===== src/rtl/alarm_pkg.sv =====
// alarm_pkg: shared encodings and limits for the multi-channel alarm controller.
package alarm_pkg;
    typedef enum logic [1:0] {IDLE = 2'd0, SET_HOUR = 2'd1, SET_MIN = 2'd2, SET_EN = 2'd3} edit_e;
    typedef enum logic [1:0] {ARMED = 2'd0, RINGING = 2'd1, SNOOZED = 2'd2} phase_e;
    localparam logic [4:0] MAX_HOUR = 5'd23;
    localparam logic [5:0] MAX_MIN = 6'd59;
endpackage


===== src/rtl/alarm_channel.sv =====
// alarm_channel: one alarm time with enable, edge-triggered ring and snooze countdown.
// ALARM_RING_TIMEOUT_EN adds a per-channel auto-stop after RING_TIMEOUT_MIN ringing minutes.
module alarm_channel
    import alarm_pkg::*;
#(
    parameter int SNOOZE_MIN = 5
`ifdef ALARM_RING_TIMEOUT_EN
    ,
    parameter int RING_TIMEOUT_MIN = 10
`endif
) (
    input  logic       clk,
    input  logic       rst,
    input  logic       inc_hour_i,
    input  logic       inc_min_i,
    input  logic       tog_en_i,
    input  logic       suppress_i,
    input  logic       snooze_i,
    input  logic       stop_i,
    input  logic       tick_i,
    input  logic [4:0] curr_hour_i,
    input  logic [5:0] curr_min_i,
    output logic [4:0] hour_o,
    output logic [5:0] min_o,
    output logic       en_o,
    output logic       ring_o
);
    logic [4:0] hour_q, hour_d;
    logic [5:0] min_q, min_d;
    logic       en_q, en_d, prev_q, match;
    phase_e     phase_q, phase_d;
    logic [3:0] cnt_q, cnt_d;
`ifdef ALARM_RING_TIMEOUT_EN
    logic [3:0] rcnt_q, rcnt_d;
`endif

    always_comb begin
        match   = en_q && curr_hour_i == hour_q && curr_min_i == min_q && !suppress_i;
        hour_d  = inc_hour_i ? (hour_q == MAX_HOUR ? 5'd0 : hour_q + 5'd1) : hour_q;
        min_d   = inc_min_i ? (min_q == MAX_MIN ? 6'd0 : min_q + 6'd1) : min_q;
        en_d    = en_q ^ tog_en_i;
        phase_d = phase_q;
        cnt_d   = cnt_q;
`ifdef ALARM_RING_TIMEOUT_EN
        rcnt_d  = rcnt_q;
`endif
        // disabling counts as a stop so a switched-off channel never keeps ringing
        if (stop_i || (tog_en_i && en_q)) phase_d = ARMED;
        else if (snooze_i && phase_q == RINGING) begin
            phase_d = SNOOZED;
            cnt_d   = 4'(SNOOZE_MIN);
        end else if (phase_q == ARMED && match && !prev_q) phase_d = RINGING;
        else if (phase_q == SNOOZED && tick_i) begin
            cnt_d   = cnt_q - 4'd1;
            phase_d = cnt_d == 4'd0 ? RINGING : SNOOZED;
        end
`ifdef ALARM_RING_TIMEOUT_EN
        else if (phase_q == RINGING && tick_i) begin
            rcnt_d  = rcnt_q + 4'd1;
            phase_d = rcnt_d == 4'(RING_TIMEOUT_MIN) ? ARMED : RINGING;
        end
        if (phase_d == RINGING && phase_q != RINGING) rcnt_d = 4'd0;
`endif
    end

    always_ff @(posedge clk) begin
        if (rst) begin
            hour_q  <= '0;
            min_q   <= '0;
            en_q    <= 1'b0;
            prev_q  <= 1'b0;
            phase_q <= ARMED;
            cnt_q   <= '0;
`ifdef ALARM_RING_TIMEOUT_EN
            rcnt_q  <= '0;
`endif
        end else begin
            hour_q  <= hour_d;
            min_q   <= min_d;
            en_q    <= en_d;
            prev_q  <= match;
            phase_q <= phase_d;
            cnt_q   <= cnt_d;
`ifdef ALARM_RING_TIMEOUT_EN
            rcnt_q  <= rcnt_d;
`endif
        end
    end

    assign hour_o = hour_q;
    assign min_o  = min_q;
    assign en_o   = en_q;
    assign ring_o = phase_q == RINGING;
endmodule


===== src/rtl/multi_alarm_ctrl.sv =====
// multi_alarm_ctrl: N alarm channels sharing one button-driven edit FSM and display mux.
// Define ALARM_RING_TIMEOUT_EN to auto-stop channels that ring unattended.
module multi_alarm_ctrl
    import alarm_pkg::*;
#(
    parameter int NUM_ALARMS       = 4,
    parameter int SEL_W            = 2,
    parameter int SNOOZE_MIN       = 5,
    parameter int RING_TIMEOUT_MIN = 10
) (
    input  logic                  clk,
    input  logic                  reset,
    input  logic                  btn_mode,
    input  logic                  btn_set,
    input  logic                  btn_sel,
    input  logic                  btn_snooze,
    input  logic                  btn_stop,
    input  logic                  min_tick,
    input  logic [4:0]            curr_hour,
    input  logic [5:0]            curr_min,
    output logic [SEL_W-1:0]      sel_idx,
    output logic [1:0]            edit_state,
    output logic [4:0]            disp_hour,
    output logic [5:0]            disp_min,
    output logic [NUM_ALARMS-1:0] alarm_en,
    output logic [NUM_ALARMS-1:0] ring_vec,
    output logic                  alarm_on
);
    edit_e            edit_q, edit_d;
    logic [SEL_W-1:0] sel_q, sel_d;
    logic [1:0]       edit_out_q;
    logic [4:0]       disp_hour_q;
    logic [5:0]       disp_min_q;
    logic [4:0]       hour_w [NUM_ALARMS];
    logic [5:0]       min_w  [NUM_ALARMS];

    if (NUM_ALARMS < 1 || NUM_ALARMS > 8 || SEL_W < 1 || (1 << SEL_W) < NUM_ALARMS ||
        SNOOZE_MIN < 1 || SNOOZE_MIN > 15 || RING_TIMEOUT_MIN < 1 || RING_TIMEOUT_MIN > 15) begin : g_bad_param
        $error("multi_alarm_ctrl: parameter out of range");
    end

    always_comb begin
        edit_d = btn_mode ? edit_e'(edit_q + 2'd1) : edit_q;
        sel_d  = (edit_q == IDLE && btn_sel) ?
                 (sel_q == SEL_W'(NUM_ALARMS - 1) ? '0 : sel_q + SEL_W'(1)) : sel_q;
    end

    always_ff @(posedge clk) begin
        if (reset) begin
            edit_q      <= IDLE;
            sel_q       <= '0;
            edit_out_q  <= '0;
            disp_hour_q <= '0;
            disp_min_q  <= '0;
        end else begin
            edit_q      <= edit_d;
            sel_q       <= sel_d;
            edit_out_q  <= edit_q;
            disp_hour_q <= hour_w[sel_q];
            disp_min_q  <= min_w[sel_q];
        end
    end

    for (genvar i = 0; i < NUM_ALARMS; i++) begin : g_ch
        logic hit;
        assign hit = sel_q == SEL_W'(i);
        alarm_channel #(
            .SNOOZE_MIN(SNOOZE_MIN)
`ifdef ALARM_RING_TIMEOUT_EN
            ,
            .RING_TIMEOUT_MIN(RING_TIMEOUT_MIN)
`endif
        ) u_ch (
            .clk        (clk),
            .rst        (reset),
            .inc_hour_i (btn_set && edit_q == SET_HOUR && hit),
            .inc_min_i  (btn_set && edit_q == SET_MIN && hit),
            .tog_en_i   (btn_set && edit_q == SET_EN && hit),
            .suppress_i (edit_q != IDLE && hit),
            .snooze_i   (btn_snooze),
            .stop_i     (btn_stop),
            .tick_i     (min_tick),
            .curr_hour_i(curr_hour),
            .curr_min_i (curr_min),
            .hour_o     (hour_w[i]),
            .min_o      (min_w[i]),
            .en_o       (alarm_en[i]),
            .ring_o     (ring_vec[i])
        );
    end

    assign sel_idx    = sel_q;
    assign edit_state = edit_out_q;
    assign disp_hour  = disp_hour_q;
    assign disp_min   = disp_min_q;
    assign alarm_on   = |ring_vec;
endmodule


===== config.mk =====
export PLATFORM = asap7
export DESIGN_NAME = multi_alarm_ctrl
export DESIGN_NICKNAME = d
export VERILOG_FILES = /design/src/rtl/alarm_pkg.sv /design/src/rtl/alarm_channel.sv /design/src/rtl/multi_alarm_ctrl.sv
export SDC_FILE = /design/constraint.sdc
export NUM_CORES = 1
export LEC_CHECK = 0
export BUFFER_PORTS_ARGS = -buffer_cell BUFx2_ASAP7_75t_R
export CORE_ASPECT_RATIO = 2
export CORE_MARGIN = 1
export CORE_UTILIZATION = 66
export CORNER = TC
export CTS_CLUSTER_DIAMETER = 25
export CTS_CLUSTER_SIZE = 12
export DETAILED_ROUTE_END_ITERATION = 16
export HOLD_SLACK_MARGIN = 12.0
export PLACE_DENSITY = 0.88
export SKIP_LAST_GASP = 1
export SLEW_MARGIN = 20
export SYNTH_ARGS = -nofsm -noshare
export SYNTH_HDL_FRONTEND = slang
export SYNTH_SLANG_ARGS = --single-unit

===== constraint.sdc =====
# times in ps, capacitances in fF
create_clock -name clk -period 680 [get_ports clk]
set_input_delay 34 -clock clk [delete_from_list [all_inputs] [get_ports clk]]
set_output_delay 34 -clock clk [all_outputs]
set_load 1 [all_outputs]

==> metrics.cfg, run 1 <==
[status]
run_status=finished clean

[worst_setup_path]
crit_fanout=21
crit_path_end_kind=flip-flop
start_kind=flip-flop
critPathArrivalTime_ps=458
crit_required_ps=740
crit_type=reg2reg

[power_and_ir_drop]
leakagePower_nw=78.1
peakVddDrop_v=0.00108
powerDensity_nw_per_um2=3840
finalPower_mw=0.325

[timing]
clock_skew_ps=5.80
setup_slack_ps=282
tightest_slew_ps=213
fmax_ghz=2.51
period_share_pct=58.6
setup_violations=0
finalSetupTns_ps=0
max_slew_margin_pct=33.4
finalHoldViolations=0
rsz0062_at_grt=false
maxSlewViolCount=0
min_period_ps=398

[hold_path]
hold_path.class=in2reg

[cts]
cts.sink_count=93
cts-resized-gates=0
cts_made_buffers=9
tritoncts=built
ctsRootBufferMaster=BUFx4
worstSkewPairLatency_ps=67
clock_path_buffers=2
htreeDepth=3
path_clk_slew_ps=30

[die]
rows=56
die_x_um=9.73
initial_core_util_pct=68.0
ioPinCount=43
fp.dieArea_um2=170
die_h_um=17.5
core_area_um2=116

[synth]
ys_seq_area_share_pct=34.4
ys_ff_latch=93
synth_cell_types=31
yosys-top-cells-area=DFFHQNx1 (34%), AND3x1 (5.9%), XOR2x2 (5.5%), OA211x2 (5.5%), NAND2x1 (5.3%)
synthCells=625
postSynth.asyncResetShare_pct=0
synth.most_common_cell=DFFHQNx1
synth_ff_type=DFFHQNx1
synth_common_cells=DFFHQNx1 (93), INVx1 (71), AND3x1 (53)
synth_warnings=1
synth_nets=644
synth_area_per_cell_um2=0.126
yosys.area.top_type=DFFHQNx1
synth_top_area_share_pct=34.4
netlist_area_um2=78.8

[detailed_routing]
wl_um=1670
vias=5771
first_pass_iters=4
routed_via_density=7.64
routedWlPerCell_um=2.22
wl_m4_um=148
m2Wirelength_um=495
dr.first_iter.drc_count=190
drc_errors=0
wl_m3_um=972
ant_nets=0

[grt]
grt_overflow=0
grt_pass1_wl_um=2610
grt_max_degree=52
grt_usage_pct=12.0
grt_pass1_vias=5400

[cells_and_area]
area_growth_pct=7.31
drive_above_1_share_pct=34.5
insertedDiodeCount=0
fill_cells=589
nNetsFinal=657
design_area_um2=84.5

[placement]
hpwl_um=1270
pre_cts_slack_ps=293
postPlaceCellArea_um2=82.0
place_congestion=0.557
io_buffers=42

[job]
cap_violations=0

## what timing repair did
item                      CTS  global route
hold endpoints to repair    2             0
hold buffers                2             0
setup buffers               0             0
## layout make-up
type / count / area [µm²] / share of cell area, %
Clock buffer: 12 / 2.00 / 2.36
Tap cell: 112 / 3.27 / 3.86
Clock inverter: 4 / 0.379 / 0.448
Inverter: 72 / 3.18 / 3.76
Multi-Input combinational cell: 417 / 45.3 / 53.6
Sequential cell: 93 / 27.1 / 32.1
Timing Repair Buffer: 45 / 3.30 / 3.90
## cells by family after synthesis
kind of cell / after synthesis / synth area share [%]
and+or+nand+nor: 227 / 26.9
DFF: 93 / 34.4
buffers and inverters: 115 / 8.09
AOI/OAI and AO/OA: 152 / 22.9
xor gates and xnor gates: 38 / 7.74
## metrics by stage
stage,util (%),instances,hold WS (ps)
finish,72.9,755,17.9
global route,72.9,755,14.8
CTS,72.9,755,16.1
detailed placement,70.7,737,65.3
global placement,70.7,737,63.8
floorplan,-,625,46.1
## layout by cell type, fill, tap and decap left out, drive strengths merged
cell / count
AND2: 22
AND3: 53
AND4: 8
AND5: 19
AO21: 13
AO221: 3
AO222: 1
AO33: 1
AOI21: 21
AOI211: 3
AOI22: 3
AOI221: 7
BUF: 57
DFFHQN: 93
INV: 76
NAND2: 48
NOR2: 20
NOR3: 3
OA21: 39
OA211: 37
OA22: 2
OA222: 2
OAI21: 20
OR2: 16
OR3: 19
OR4: 7
OR5: 12
XNOR2: 11
XOR2: 27
## worst paths after layout
kind	start	end	slack [ps]	depth (start not counted)
max	sel_idx[0]$_SDFFE_PP0P_	g_ch[2].u_ch.phase_q[0]$_SDFFE_PP0P_	282	5
min	btn_stop	g_ch[0].u_ch.phase_q[1]$_SDFFE_PP0P_	18	3
min reg2reg	g_ch[0].u_ch.cnt_q[2]$_SDFFE_PP0P_	g_ch[0].u_ch.cnt_q[2]$_SDFFE_PP0P_	66	1
max reg2reg	sel_idx[0]$_SDFFE_PP0P_	g_ch[2].u_ch.phase_q[0]$_SDFFE_PP0P_	282	5
## critical path, stage by stage (launching register included)
cell and delay, ps:
DFFHQNx1 116, INVx1 90, OR5x1 66, OA21x2 44, AND2x2 32, OA211x2 38
## registers in the layout, summed over array words and instances (netlist names), 4 cells and up
signal and count:
disp_min 6, g_ch.u_ch.phase_q 8, g_ch.u_ch.en_o 4, g_ch.u_ch.prev_q 4, g_ch.u_ch.cnt_q 16, disp_hour 5, g_ch.u_ch.min_o 24, g_ch.u_ch.hour_o 20
## where the power goes
group / internal, mW / switching, mW / leakage [nW]
combinational: 0.0152 / 0.0178 / 54.4
sequential: 0.164 / 0.00553 / 20.4
clock: 0.0626 / 0.0594 / 3.27
## layer usage
| metal | up-vias | global-route usage, % | share of wire [%] |
|---|---|---|---|
| M4 | 64 | 2.37 | 8.8 |
| M3 | 396 | 29.1 | 58 |
| M1 | 2216 | - | - |
| M2 | 3095 | 21.9 | 30 |
| M6 | 0 | 0 | 0 |
| M7 | - | 0 | 0 |
| M5 | 0 | 3.80 | 3.4 |
Note: power is estimated with default switching activity, not from simulation.
==> inputs of run 2 (changes only) <==
- CORE_UTILIZATION: 66 -> 55
- PLACE_DENSITY: 0.88 -> 0.78
- clock period: 680 -> 330 ps (I/O delays scaled with it)
==> metrics.cfg, run 2 (synthesis results as in run 1) <==
[hold_path]
hold_path_startpoint=curr_min[1]  ; was btn_stop
hold_path.class=in2reg  ; unchanged

[timing]
maxSlewViolCount=0  ; unchanged
setup_violations=0  ; unchanged
fmax_ghz=3.35  ; was 2.51 GHz
finalHoldViolations=0  ; unchanged
clock_skew_ps=5.82  ; was 5.80 ps
period_share_pct=90.5  ; was 58.6%
rsz0062_at_grt=false  ; unchanged
tightest_slew_ps=101  ; was 213 ps
max_slew_margin_pct=68.3  ; was 33.4%
finalSetupTns_ps=0  ; unchanged
min_period_ps=299  ; was 398 ps

[worst_setup_path]
crit_type=reg2reg  ; unchanged
crit_fanout=10  ; was 21
crit_required_ps=393  ; was 740 ps
startpoint=sel_idx[0]$_SDFFE_PP0P_  ; unchanged
r2r_start=sel_idx[0]$_SDFFE_PP0P_  ; unchanged
critPathArrivalTime_ps=362  ; was 458 ps
start_kind=flip-flop  ; unchanged
crit_path_end_kind=flip-flop  ; unchanged
timing.reg2reg.setup_slack_ps=31  ; was 282 ps

[detailed_routing]
m2Wirelength_um=535  ; was 495 µm
wl_m3_um=1020  ; was 972 µm
routed_via_density=7.27  ; was 7.64
wl_um=1760  ; was 1670 µm
dr.first_iter.drc_count=149  ; was 190
vias=5802  ; was 5771
routedWlPerCell_um=2.21  ; was 2.22 µm
first_pass_iters=4  ; unchanged
ant_nets=0  ; unchanged
wl_m4_um=127  ; was 148 µm
drc_errors=0  ; unchanged

[grt]
gr-usage-m4_pct=1.86  ; was 2.37%
grt_max_degree=49  ; was 52
grt_usage_pct=11.0  ; was 12.0%
grt_util_m2_pct=19.8  ; was 21.9%
grt_pass1_wl_um=2750  ; was 2610 µm
grt_pass1_vias=5585  ; was 5400
use_m3_pct=26.3  ; was 29.1%
grt-busiest-layer=M3  ; unchanged
grt_overflow=0  ; unchanged

[cells_and_area]
area_growth_pct=11.0  ; was 7.31%
final_cell_mix=DFFHQNx1 (92), INVx1 (70), BUFx2 (61)  ; was DFFHQNx1 (92), INVx1 (70), AND3x1 (53)
drive_above_1_share_pct=37.5  ; was 34.5%
largest_register_ffs=24  ; unchanged
insertedDiodeCount=0  ; unchanged
design_area_um2=87.5  ; was 84.5 µm²
nNetsFinal=688  ; was 657
final_common_cell=DFFHQNx1  ; unchanged
fin_cells=798  ; was 755

[cts]
cts_setup_buffers=0  ; unchanged
htreeDepth=3  ; unchanged
cts.sink_count=93  ; unchanged
tritoncts=built  ; unchanged
ctsRootBufferMaster=BUFx4  ; unchanged
cts-resized-gates=0  ; unchanged
cts_hold_buf=19  ; was 2
path_clk_slew_ps=31  ; was 30 ps
cts_made_buffers=9  ; unchanged
clock_path_buffers=2  ; unchanged
worstSkewPairLatency_ps=69  ; was 67 ps

[power_and_ir_drop]
powerDensity_nw_per_um2=7530  ; was 3840 nW/µm²
finalPower_mw=0.659  ; was 0.325 mW
peakVddDrop_v=0.00261  ; was 0.00108 V
leakagePower_nw=81.8  ; was 78.1 nW

[placement]
postPlaceCellArea_um2=83.7  ; was 82.0 µm²
place_congestion=0.549  ; was 0.557
io_buffers=42  ; unchanged
hpwl_um=1350  ; was 1270 µm
place_inst=763  ; was 737

[die]
ioPinCount=43  ; unchanged
rows=62  ; was 56
initial_core_util_pct=55.9  ; was 68.0%
die_x_um=10.5  ; was 9.73 µm
die_h_um=18.9  ; was 17.5 µm
core_area_um2=141  ; was 116 µm²
fp.dieArea_um2=198  ; was 170 µm²

[job]
cap_violations=0  ; unchanged

[status]
run_status=finished clean  ; unchanged

## run 2: cell types whose count changed in the layout (fill, tap and decap cells not counted), moves of 2 or more
cell / before / now
BUFx2: 44 / 61
BUFx3: 1 / 13
BUFx6f: 0 / 2
INVx3: 2 / 0
INVx5: 0 / 2
## run 2: worst max-delay path, cell delays in order (launching register included)
cell and delay [ps]:
DFFHQNx1 79, INVx1 46, OR5x1 55, OA21x2 42, AND2x2 32, OA211x2 37
## run 2: worst paths after layout
check | to | cells after the start
setup / recovery | g_ch[2].u_ch.phase_q[0]$_SDFFE_PP0P_ | 5
hold / removal | g_ch[1].u_ch.prev_q$_SDFF_PP0_ | 4
setup reg to reg | g_ch[2].u_ch.phase_q[0]$_SDFFE_PP0P_ | 5
hold reg to reg | g_ch[3].u_ch.min_o[5]$_SDFFE_PP0P_ | 1
## run 2: metrics by stage
step	util (%)	hold WS, ps	setup slack [ps]
6_report	62.0	13.9	31.3
5_1_grt	62.0	15.9	26.0
4_1_cts	62.0	13.5	33.7
3_5_place_dp	59.4	48.5	39.4
3_3_place_gp	59.4	47.6	41.7
2_1_floorplan	-	28.6	45.0
## run 2: cell type report
type	count	area, µm²
timing repair buffer	76	5.88
multi-input combinational	417	45.3
fill	777	53.6
tap	124	3.62
sequential	93	27.1
clock inverter	5	0.787
clock buffer	11	1.56
inverter	72	3.18
## run 2: power breakdown
part / leakage [nW] / switching [mW] / total (mW) / internal (mW)
registers: 20.4 / 0.00441 / 0.342 / 0.338
logic: 58.5 / 0.0459 / 0.0823 / 0.0363
clock network: 2.84 / 0.131 / 0.234 / 0.103
total: 81.8 / 0.181 / 0.659 / 0.477
## run 2: layer usage
| metal | vias to the layer above | share of wire (%) |
|---|---|---|
| M1 | 2278 | - |
| M7 | - | 0 |
| M5 | 0 | 4.4 |
| M3 | 349 | 58 |
| M6 | 0 | 0 |
| M4 | 54 | 7.2 |
| M2 | 3121 | 30 |
